### config.mk
export PLATFORM = asap7
export DESIGN_NAME = gate_sweep_ctrl
export DESIGN_NICKNAME = d
export VERILOG_FILES = /design/src/rtl/gate_sweep_pkg.sv /design/src/rtl/sweep_settle_timer.sv /design/src/rtl/gate_sweep_ctrl.sv
export SDC_FILE = /design/constraint.sdc
export NUM_CORES = 1
export LEC_CHECK = 0
export BUFFER_PORTS_ARGS = -buffer_cell BUFx2_ASAP7_75t_R
export CAP_MARGIN = 20
export CORE_MARGIN = 0.5
export CORE_UTILIZATION = 40
export CORNER = WC
export DETAILED_ROUTE_END_ITERATION = 10
export HOLD_SLACK_MARGIN = 10.0
export PLACE_DENSITY = 0.64
export SETUP_SLACK_MARGIN = 2.0
export SYNTH_ARGS = -nofsm -noshare
export SYNTH_HDL_FRONTEND = slang
export SYNTH_SLANG_ARGS = --single-unit
### constraint.sdc
# times in ps, capacitances in fF
create_clock -name clk -period 330 [get_ports clk]
set_clock_uncertainty 15 [all_clocks]
set_input_delay 33 -clock clk [delete_from_list [all_inputs] [get_ports clk]]
set_output_delay 33 -clock clk [all_outputs]
set_load 2 [all_outputs]
### src/rtl/gate_sweep_pkg.sv
// Shared types and constants for the gate sweep controller.
// Truth tables are indexed by input vector: bit i = output for vector i.
package gate_sweep_pkg;

    typedef enum logic [1:0] {
        S_IDLE   = 2'd0,
        S_WAIT   = 2'd1,
        S_SAMPLE = 2'd2,
        S_DONE   = 2'd3
    } state_e;

    function automatic int nvec(input int n);
        return 1 << n;
    endfunction

    localparam logic [3:0] TT_AND2 = 4'b1000;
    localparam logic [3:0] TT_OR2  = 4'b1110;
    localparam logic [3:0] TT_XOR2 = 4'b0110;

endpackage

### src/rtl/sweep_settle_timer.sv
// Settle down-counter: load arms it for SETTLE wait cycles,
// expire is high while the count has reached zero.
module sweep_settle_timer #(
    parameter int SETTLE = 1
) (
    input  logic clk,
    input  logic rst_n,
    input  logic load,
    input  logic en,
    output logic expire
);

    localparam int W = (SETTLE > 1) ? $clog2(SETTLE) : 1;
    localparam logic [W-1:0] LOADV = W'(SETTLE - 1);

    logic [W-1:0] cnt_q;
    logic [W-1:0] cnt_d;

    // Next count: load wins, otherwise count down to zero and stop
    always_comb begin
        cnt_d = cnt_q;
        if (load) begin
            cnt_d = LOADV;
        end else if (en && (cnt_q != '0)) begin
            cnt_d = cnt_q - W'(1);
        end
    end

    // Counter register
    always_ff @(posedge clk or negedge rst_n) begin
        if (!rst_n) begin
            cnt_q <= '0;
        end else begin
            cnt_q <= cnt_d;
        end
    end

    assign expire = (cnt_q == '0);

endmodule

### src/rtl/gate_sweep_ctrl.sv
// Exhaustive stimulus sequencer and checker for a small gate:
// drives every input vector, samples after settling, scores result.
module gate_sweep_ctrl
    import gate_sweep_pkg::*;
#(
    parameter int                     N_IN   = 2,
    parameter int                     SETTLE = 1,
    parameter logic [nvec(N_IN)-1:0]  TRUTH  = TT_AND2
) (
    input  logic            clk,
    input  logic            rst_n,
    input  logic            start,
    input  logic            abort,
    output logic [N_IN-1:0] gut_in,
    input  logic            gut_out,
    output logic            busy,
    output logic            done,
    output logic            pass,
    output logic [N_IN:0]   err_cnt,
    output logic            fail_valid,
    output logic [N_IN-1:0] first_fail_idx
);

    localparam logic [N_IN-1:0] LAST = {N_IN{1'b1}};

    state_e          state_q, state_d;
    logic [N_IN-1:0] idx_q, idx_d;
    logic [N_IN:0]   err_q, err_d;
    logic            fv_q, fv_d;
    logic [N_IN-1:0] ffi_q, ffi_d;
    logic            pass_q, pass_d;
    logic            t_load, t_en, t_expire;

    sweep_settle_timer #(
        .SETTLE (SETTLE)
    ) u_timer (
        .clk    (clk),
        .rst_n  (rst_n),
        .load   (t_load),
        .en     (t_en),
        .expire (t_expire)
    );

    // Sweep FSM and scoreboard next-state; abort pre-empts sampling
    always_comb begin
        state_d = state_q;
        idx_d   = idx_q;
        err_d   = err_q;
        fv_d    = fv_q;
        ffi_d   = ffi_q;
        pass_d  = pass_q;
        t_load  = 1'b0;
        t_en    = 1'b0;
        unique case (state_q)
            S_IDLE: begin
                if (start) begin
                    idx_d   = '0;
                    err_d   = '0;
                    fv_d    = 1'b0;
                    ffi_d   = '0;
                    pass_d  = 1'b0;
                    t_load  = 1'b1;
                    state_d = S_WAIT;
                end
            end
            S_WAIT: begin
                if (abort) begin
                    pass_d  = 1'b0;
                    state_d = S_IDLE;
                end else begin
                    t_en = 1'b1;
                    if (t_expire) begin
                        state_d = S_SAMPLE;
                    end
                end
            end
            S_SAMPLE: begin
                if (abort) begin
                    pass_d  = 1'b0;
                    state_d = S_IDLE;
                end else begin
                    if (gut_out != TRUTH[idx_q]) begin
                        err_d = err_q + (N_IN+1)'(1);
                        if (!fv_q) begin
                            fv_d  = 1'b1;
                            ffi_d = idx_q;
                        end
                    end
                    if (idx_q == LAST) begin
                        state_d = S_DONE;
                    end else begin
                        idx_d   = idx_q + N_IN'(1);
                        t_load  = 1'b1;
                        state_d = S_WAIT;
                    end
                end
            end
            S_DONE: begin
                pass_d  = abort ? 1'b0 : (err_q == '0);
                state_d = S_IDLE;
            end
            default: begin
                state_d = S_IDLE;
            end
        endcase
    end

    // State and result registers
    always_ff @(posedge clk or negedge rst_n) begin
        if (!rst_n) begin
            state_q <= S_IDLE;
            idx_q   <= '0;
            err_q   <= '0;
            fv_q    <= 1'b0;
            ffi_q   <= '0;
            pass_q  <= 1'b0;
        end else begin
            state_q <= state_d;
            idx_q   <= idx_d;
            err_q   <= err_d;
            fv_q    <= fv_d;
            ffi_q   <= ffi_d;
            pass_q  <= pass_d;
        end
    end

    assign gut_in         = idx_q;
    assign busy           = (state_q != S_IDLE);
    assign done           = (state_q == S_DONE);
    assign pass           = pass_q;
    assign err_cnt        = err_q;
    assign fail_valid     = fv_q;
    assign first_fail_idx = ffi_q;

endmodule

==> Word-level counts from Yosys, hierarchy flattened <==
Index checks and enable logic that the tools add are counted.
{ "word_totals": {"reg_bits": 12, "in_bits": 5, "out_inout_bits": 11, "elab_cells": 70} }
{ "op_classes": {"addsub": 3, "order_cmp": 1, "eq_ne": 12, "n_mux": 35, "reduce_logical": 12} }
{ "ops": {"columns": ["op", "count"], "rows": [
  ["$mux 2", 11],
  ["$mux 1", 13],
  ["$ne 2x2->1 const B", 5],
  ["$mux 3", 3],
  ["$pmux 2 s2", 2],
  ["$pmux 2 s4", 1],
  ["$reduce_and 4->1", 2],
  ["$eq 2x2->1 const B", 3],
  ["$pmux 3 s2", 1],
  ["$reduce_bool 2->1", 3],
  ["$reduce_and 5->1", 1],
  ["$pmux 1 s2", 2],
  ["$reduce_and 2->1", 2],
  ["$add 3x1->3 const B", 1],
  ["$logic_not 3->1", 1],
  ["$lt 2x3->1 const B", 1],
  ["$ne 3x3->1 const B", 1],
  ["$pmux 1 s3", 1],
  ["$add 2x1->2 const B", 1],
  ["$bmux 1 s2", 1],
  ["$eq 2x1->1 const B", 1],
  ["$logic_not 2->1", 1],
  ["$ne 2x1->1 const B", 1],
  ["$reduce_or 2->1", 1],
  ["3 further kinds", 3]
]} }

==> Longest topological paths before layout <==
{ "depth": {"depth_word": 6, "depth_mapped": 5, "ltp_nobuf": 4} }

==> Cells and area by module <==
From an unflattened synthesis, not the netlist that was laid out.
{ "hier_totals": {"hier_cells": 80, "hier_area_um2": 10.804} }
{ "modules_own_cells": {"columns": ["mod", "instances", "cells_each", "area_per_inst_um2", "seq_area_each_um2"], "rows": [
  ["gate_sweep_ctrl", 1, 77, 10.089, 4.170],
  ["sweep_settle_timer", 1, 3, 0.714, 0.379]
]} }

==> Worst setup path after synthesis <==
No wires, ideal clock.
{ "synth_path": {"path_kind": "reg2reg", "startpoint": "register idx_q[0], in the netlist gut_in[0]", "endpoint": "register err_q[1], in the netlist err_cnt[1]", "setup_time_ps": 39.5, "arrival_ps": 300.3, "t_required_ps": 275.5, "slack_ps": -24.7, "stages_incl_launch_ff": 5, "path_buffers": 0, "period_less_slack_ps": 354.7, "cell_sequence": "DFFASRHQNx1 -> OA21x2 -> OR3x1 -> OA211x2 -> OAI21x1"} }
{ "synth_via": {"elab_chain_len": 5} }
{ "synth_lines": {"columns": ["item", "line", "rtl"], "rows": [
  ["from (decl)", "gate_sweep_ctrl.sv:27", "logic [N_IN-1:0] idx_q, idx_d;"],
  ["from (signal assigned)", "gate_sweep_ctrl.sv:119", "idx_q <= idx_d;"],
  ["$bmux 1 s2", "gate_sweep_ctrl.sv:82", "if (gut_out != TRUTH[idx_q]) begin"],
  ["$mux 1 (implied by the code)", "gate_sweep_ctrl.sv:82", null],
  ["$ne 1x1->1", "gate_sweep_ctrl.sv:82", null],
  ["$ne 2x2->1 (no line)", null, null],
  ["$reduce_and 4->1 (no line)", null, null],
  ["to (signal assigned)", "gate_sweep_ctrl.sv:120", "err_q <= err_d;"],
  ["to (decl)", "gate_sweep_ctrl.sv:28", "logic [N_IN:0] err_q, err_d;"]
]} }
Every way passes these cells. The select of a mux whose other input is x is not followed.
A chain may end at the register's enable or synchronous reset.

==> Final worst setup path <==
{ "layout_path": {"startpoint": "register state_q[1]", "endpoint": "register ffi_q[1], in the netlist first_fail_idx[1]"} }
{ "layout_via": {"elab_chain_len": 3, "elab_cells_between_ends": 9, "classes_between": "eq/ne: 5; mux: 1; reduce/logical: 3"} }
{ "layout_lines": {"columns": ["item", "line", "rtl"], "rows": [
  ["from (decl)", "gate_sweep_ctrl.sv:26", "state_e state_q, state_d;"],
  ["from (signal assigned)", "gate_sweep_ctrl.sv:118", "state_q <= state_d;"],
  ["$eq 2x2->1 / $logic_not 2->1 (equally long branches)", "gate_sweep_ctrl.sv:54", "unique case (state_q)"],
  ["$ne 2x2->1 (no line) / $reduce_bool 2->1 (equally long branches)", null, null],
  ["$reduce_and 5->1 (no line)", null, null],
  ["to (signal assigned)", "gate_sweep_ctrl.sv:122", "ffi_q <= ffi_d;"],
  ["to (decl)", "gate_sweep_ctrl.sv:30", "logic [N_IN-1:0] ffi_q, ffi_d;"]
]} }
Parallel ways exist; a longest one is shown, timed or not.

==> results.toml <==
[outcome]
outcome = "finished with violations"
violations = "setup timing"

[cts]
root_buffer = "BUFx2"
clockBufferDepth = 2
cts_tree = "built"
clk_pin_slew_worst_paths_ps = 35
tritoncts.num_buffers = 3
htree_levels = 1
clock_latency_ps = 60
clock-sinks = 12

[sta]
hold_violations = 0
final.setup.worst_slack_ps = -24.45
setup_tns_ps = -155.5
min_period_ps = 354.5
setup_viol = 9
relSlewSlack = 0.7249
slew_viol_final = 0
fin_crit_sh = 1.074
rsz0062_at_grt = "true"
max_freq_mhz = 2821
worstMarginPinSlew_ps = 88.04

[global_routing]
grt-ovfl-total = 0
grt_first_pass_wirelength_um = 339
grt_max_degree = 13
grtUsageTotal = 0.07460
grt_pass1_vias = 811

[setup_path]
worst_ep_required_time_ps = 370
critPathCaptureType = "flip-flop"
path_max_fanout = 6
reg2regPathDepth = 5
cp.arrival_ps = 394
start_kind = "flip-flop"
worstSetupPathType = "reg -> reg"
rrSetupSlack_ps = -24

[hold_path]
min_path_type = "in -> reg"
hold_path_depth = 4

[final_layout]
nets = 136
fin_util = 0.6380
drive_gt1_frac = 0.4462
stdcell_count = 166
stdcell_area_sq_um = 15.57
n_antenna_cell = 0
area_delta_synth_final_pct = 51.28

[place]
placed_cell_area_sq_um = 13.68
globalplace.congestion = 0.4815
dp_cells = 149
port_buffers = 15
dp_hpwl_um = 148

[route]
wl_m3_um = 99
drc = 0
m4WireLength_um = 11
routed_wl_um = 194
wire_per_inst_um = 1.169
ant_nets = 0
via_per_inst = 5.175
wl_m2_um = 74
vias = 859
drtPass1Iterations = 3
dr.first_iter.drc_count = 5

[floorplan]
start_util = 0.4217
coreArea_sq_um = 24.41
io_pins = 16
die-area_sq_um = 36.87
die_h_um = 6.072
die_w_um = 6.072
rows = 18

[power]
power_switching_mw = 0.03470
p_int_mw = 0.06437
p_leak_nw = 178.8
clockPowerShare = 0.268
power.share.sequential = 0.317
sw_frac_of_total = 0.3496
power.density_nw_per_um2 = 6374
p_comb_frac = 0.416
peakVddDrop_mv = 2.889

[logic_synthesis]
ys_seq_area_frac = 0.4419
synth.distinct_cells = 22
yosysTopAreaCell = "DFFASRHQNx1"
synthTopCellsByArea = "DFFASRHQNx1, INVx1, NAND2x1, OAI21x1, AND3x1"
syn_avg_cell_area_sq_um = 0.1320
synthCells = 78
async_reset_ff_frac = 1.000
synth_common_cells = "INVx1, DFFASRHQNx1, NAND2x1"
synth_seq_cells = 12
synth.most_common_cell = "INVx1"
synth-main-ff-cell = "DFFASRHQNx1"
yosys_warnings = 1
synth_top_area_frac = 0.4419
synth_area_sq_um = 10.29

[job]
cap_violations = 0
per-layer routing:
layer / track usage / part of all wire / up-vias
M1: - / - / 353
M2: 0.1597 / 0.38 / 459
M3: 0.1510 / 0.51 / 34
M4: 0.02251 / 0.057 / 13
M5: 0.03415 / 0.046 / 0
M6: 0 / 0 / 0
M7: 0 / 0 / -
registers in the layout (all words and copies together) (netlist names):
| signal | flops |
|---|---|
| first_fail_idx | 2 |
| fail_valid | 1 |
| err_cnt | 3 |
| state_q | 2 |
| pass | 1 |
| u_timer.cnt_q | 1 |
| gut_in | 2 |
kinds of logic after synthesis:
kind of cell	share of synthesized area
and+or+nand+nor	0.2167
AOI/OAI and AO/OA	0.2365
buffers and inverters	0.1006
DFF	0.4419
other	0.004249
through the flow:
step           total power, mW  setup WS, ps  hold WS [ps]
2_1_floorplan          0.05221        -19.58        -10.25
3_3_place_gp           0.06569        -25.25         31.12
3_5_place_dp           0.06580        -33.05         31.63
4_1_cts                0.09637        -23.38         18.24
5_1_grt                 0.1031        -35.72         17.68
6_report               0.09925        -24.45         18.71
power by group through the flow:
stage	Clock, mW	Combinational [mW]	Sequential, mW
finish	0.0266	0.0413	0.0314
global route	0.0280	0.0434	0.0318
CTS	0.0268	0.0377	0.0318
detailed placement	0	0.0334	0.0324
global placement	0	0.0333	0.0324
floorplan	0	0.0205	0.0317
repair_timing:
item | in CTS | in global routing
pin swaps | 3 | 10
gates resized for setup | 9 | 8
setup buffers | 5 | 3
endpoints found under the hold margin | 16 | 0
hold buffers | 5 | 0
endpoints found under the setup margin | 12 | 15
path summary, 6_finish.rpt:
kind / from / endpoint
worst max-delay path: state_q[1] / first_fail_idx[1]
worst min-delay path: abort / state_q[1]
worst max register to register: state_q[1] / first_fail_idx[1]
worst min register to register: u_timer.cnt_q / state_q[0]
max in group asynchronous: rst_n / err_cnt[2]
min in group asynchronous: rst_n / gut_in[0]
placed cells by master, fill, tap and decap left out:
cell | Yosys | routed
AND2x2 | 2 | 1
AND2x4 | 0 | 1
AND3x1 | 5 | 5
AND4x1 | 1 | 1
AO21x1 | 5 | 5
AO221x1 | 1 | 1
AO22x1 | 2 | 2
AO32x1 | 2 | 2
AOI21x1 | 2 | 2
BUFx2 | 1 | 31
BUFx3 | 4 | 8
BUFx6f | 0 | 6
BUFx8 | 0 | 1
DFFASRHQNx1 | 12 | 12
INVx1 | 14 | 11
INVx2 | 0 | 3
NAND2x1 | 6 | 5
NAND2x2 | 0 | 1
NOR2x1 | 5 | 5
NOR3x1 | 1 | 1
OA211x2 | 3 | 3
OA21x2 | 3 | 3
OAI21x1 | 4 | 4
OR3x1 | 2 | 2
OR4x1 | 1 | 1
OR5x1 | 1 | 1
TIEHIx1 | 1 | 12
critical path, stage by stage (launching register included):
cell and delay, ps:
DFFASRHQNx1 126, BUFx3 47, OR3x1 50, BUFx3 35, AND3x1 29, AO32x1 45
final cells by class:
cell class	instances	area (sq um)
multi-input combinational	46	4.782
clock buffer	4	0.3937
sequential	12	4.549
tie	12	0.5249
timing repair buffer	42	3.616
tap	36	1.050
inverter	14	0.6561
fill	142	8.835
(Power assumes the default switching activity.)
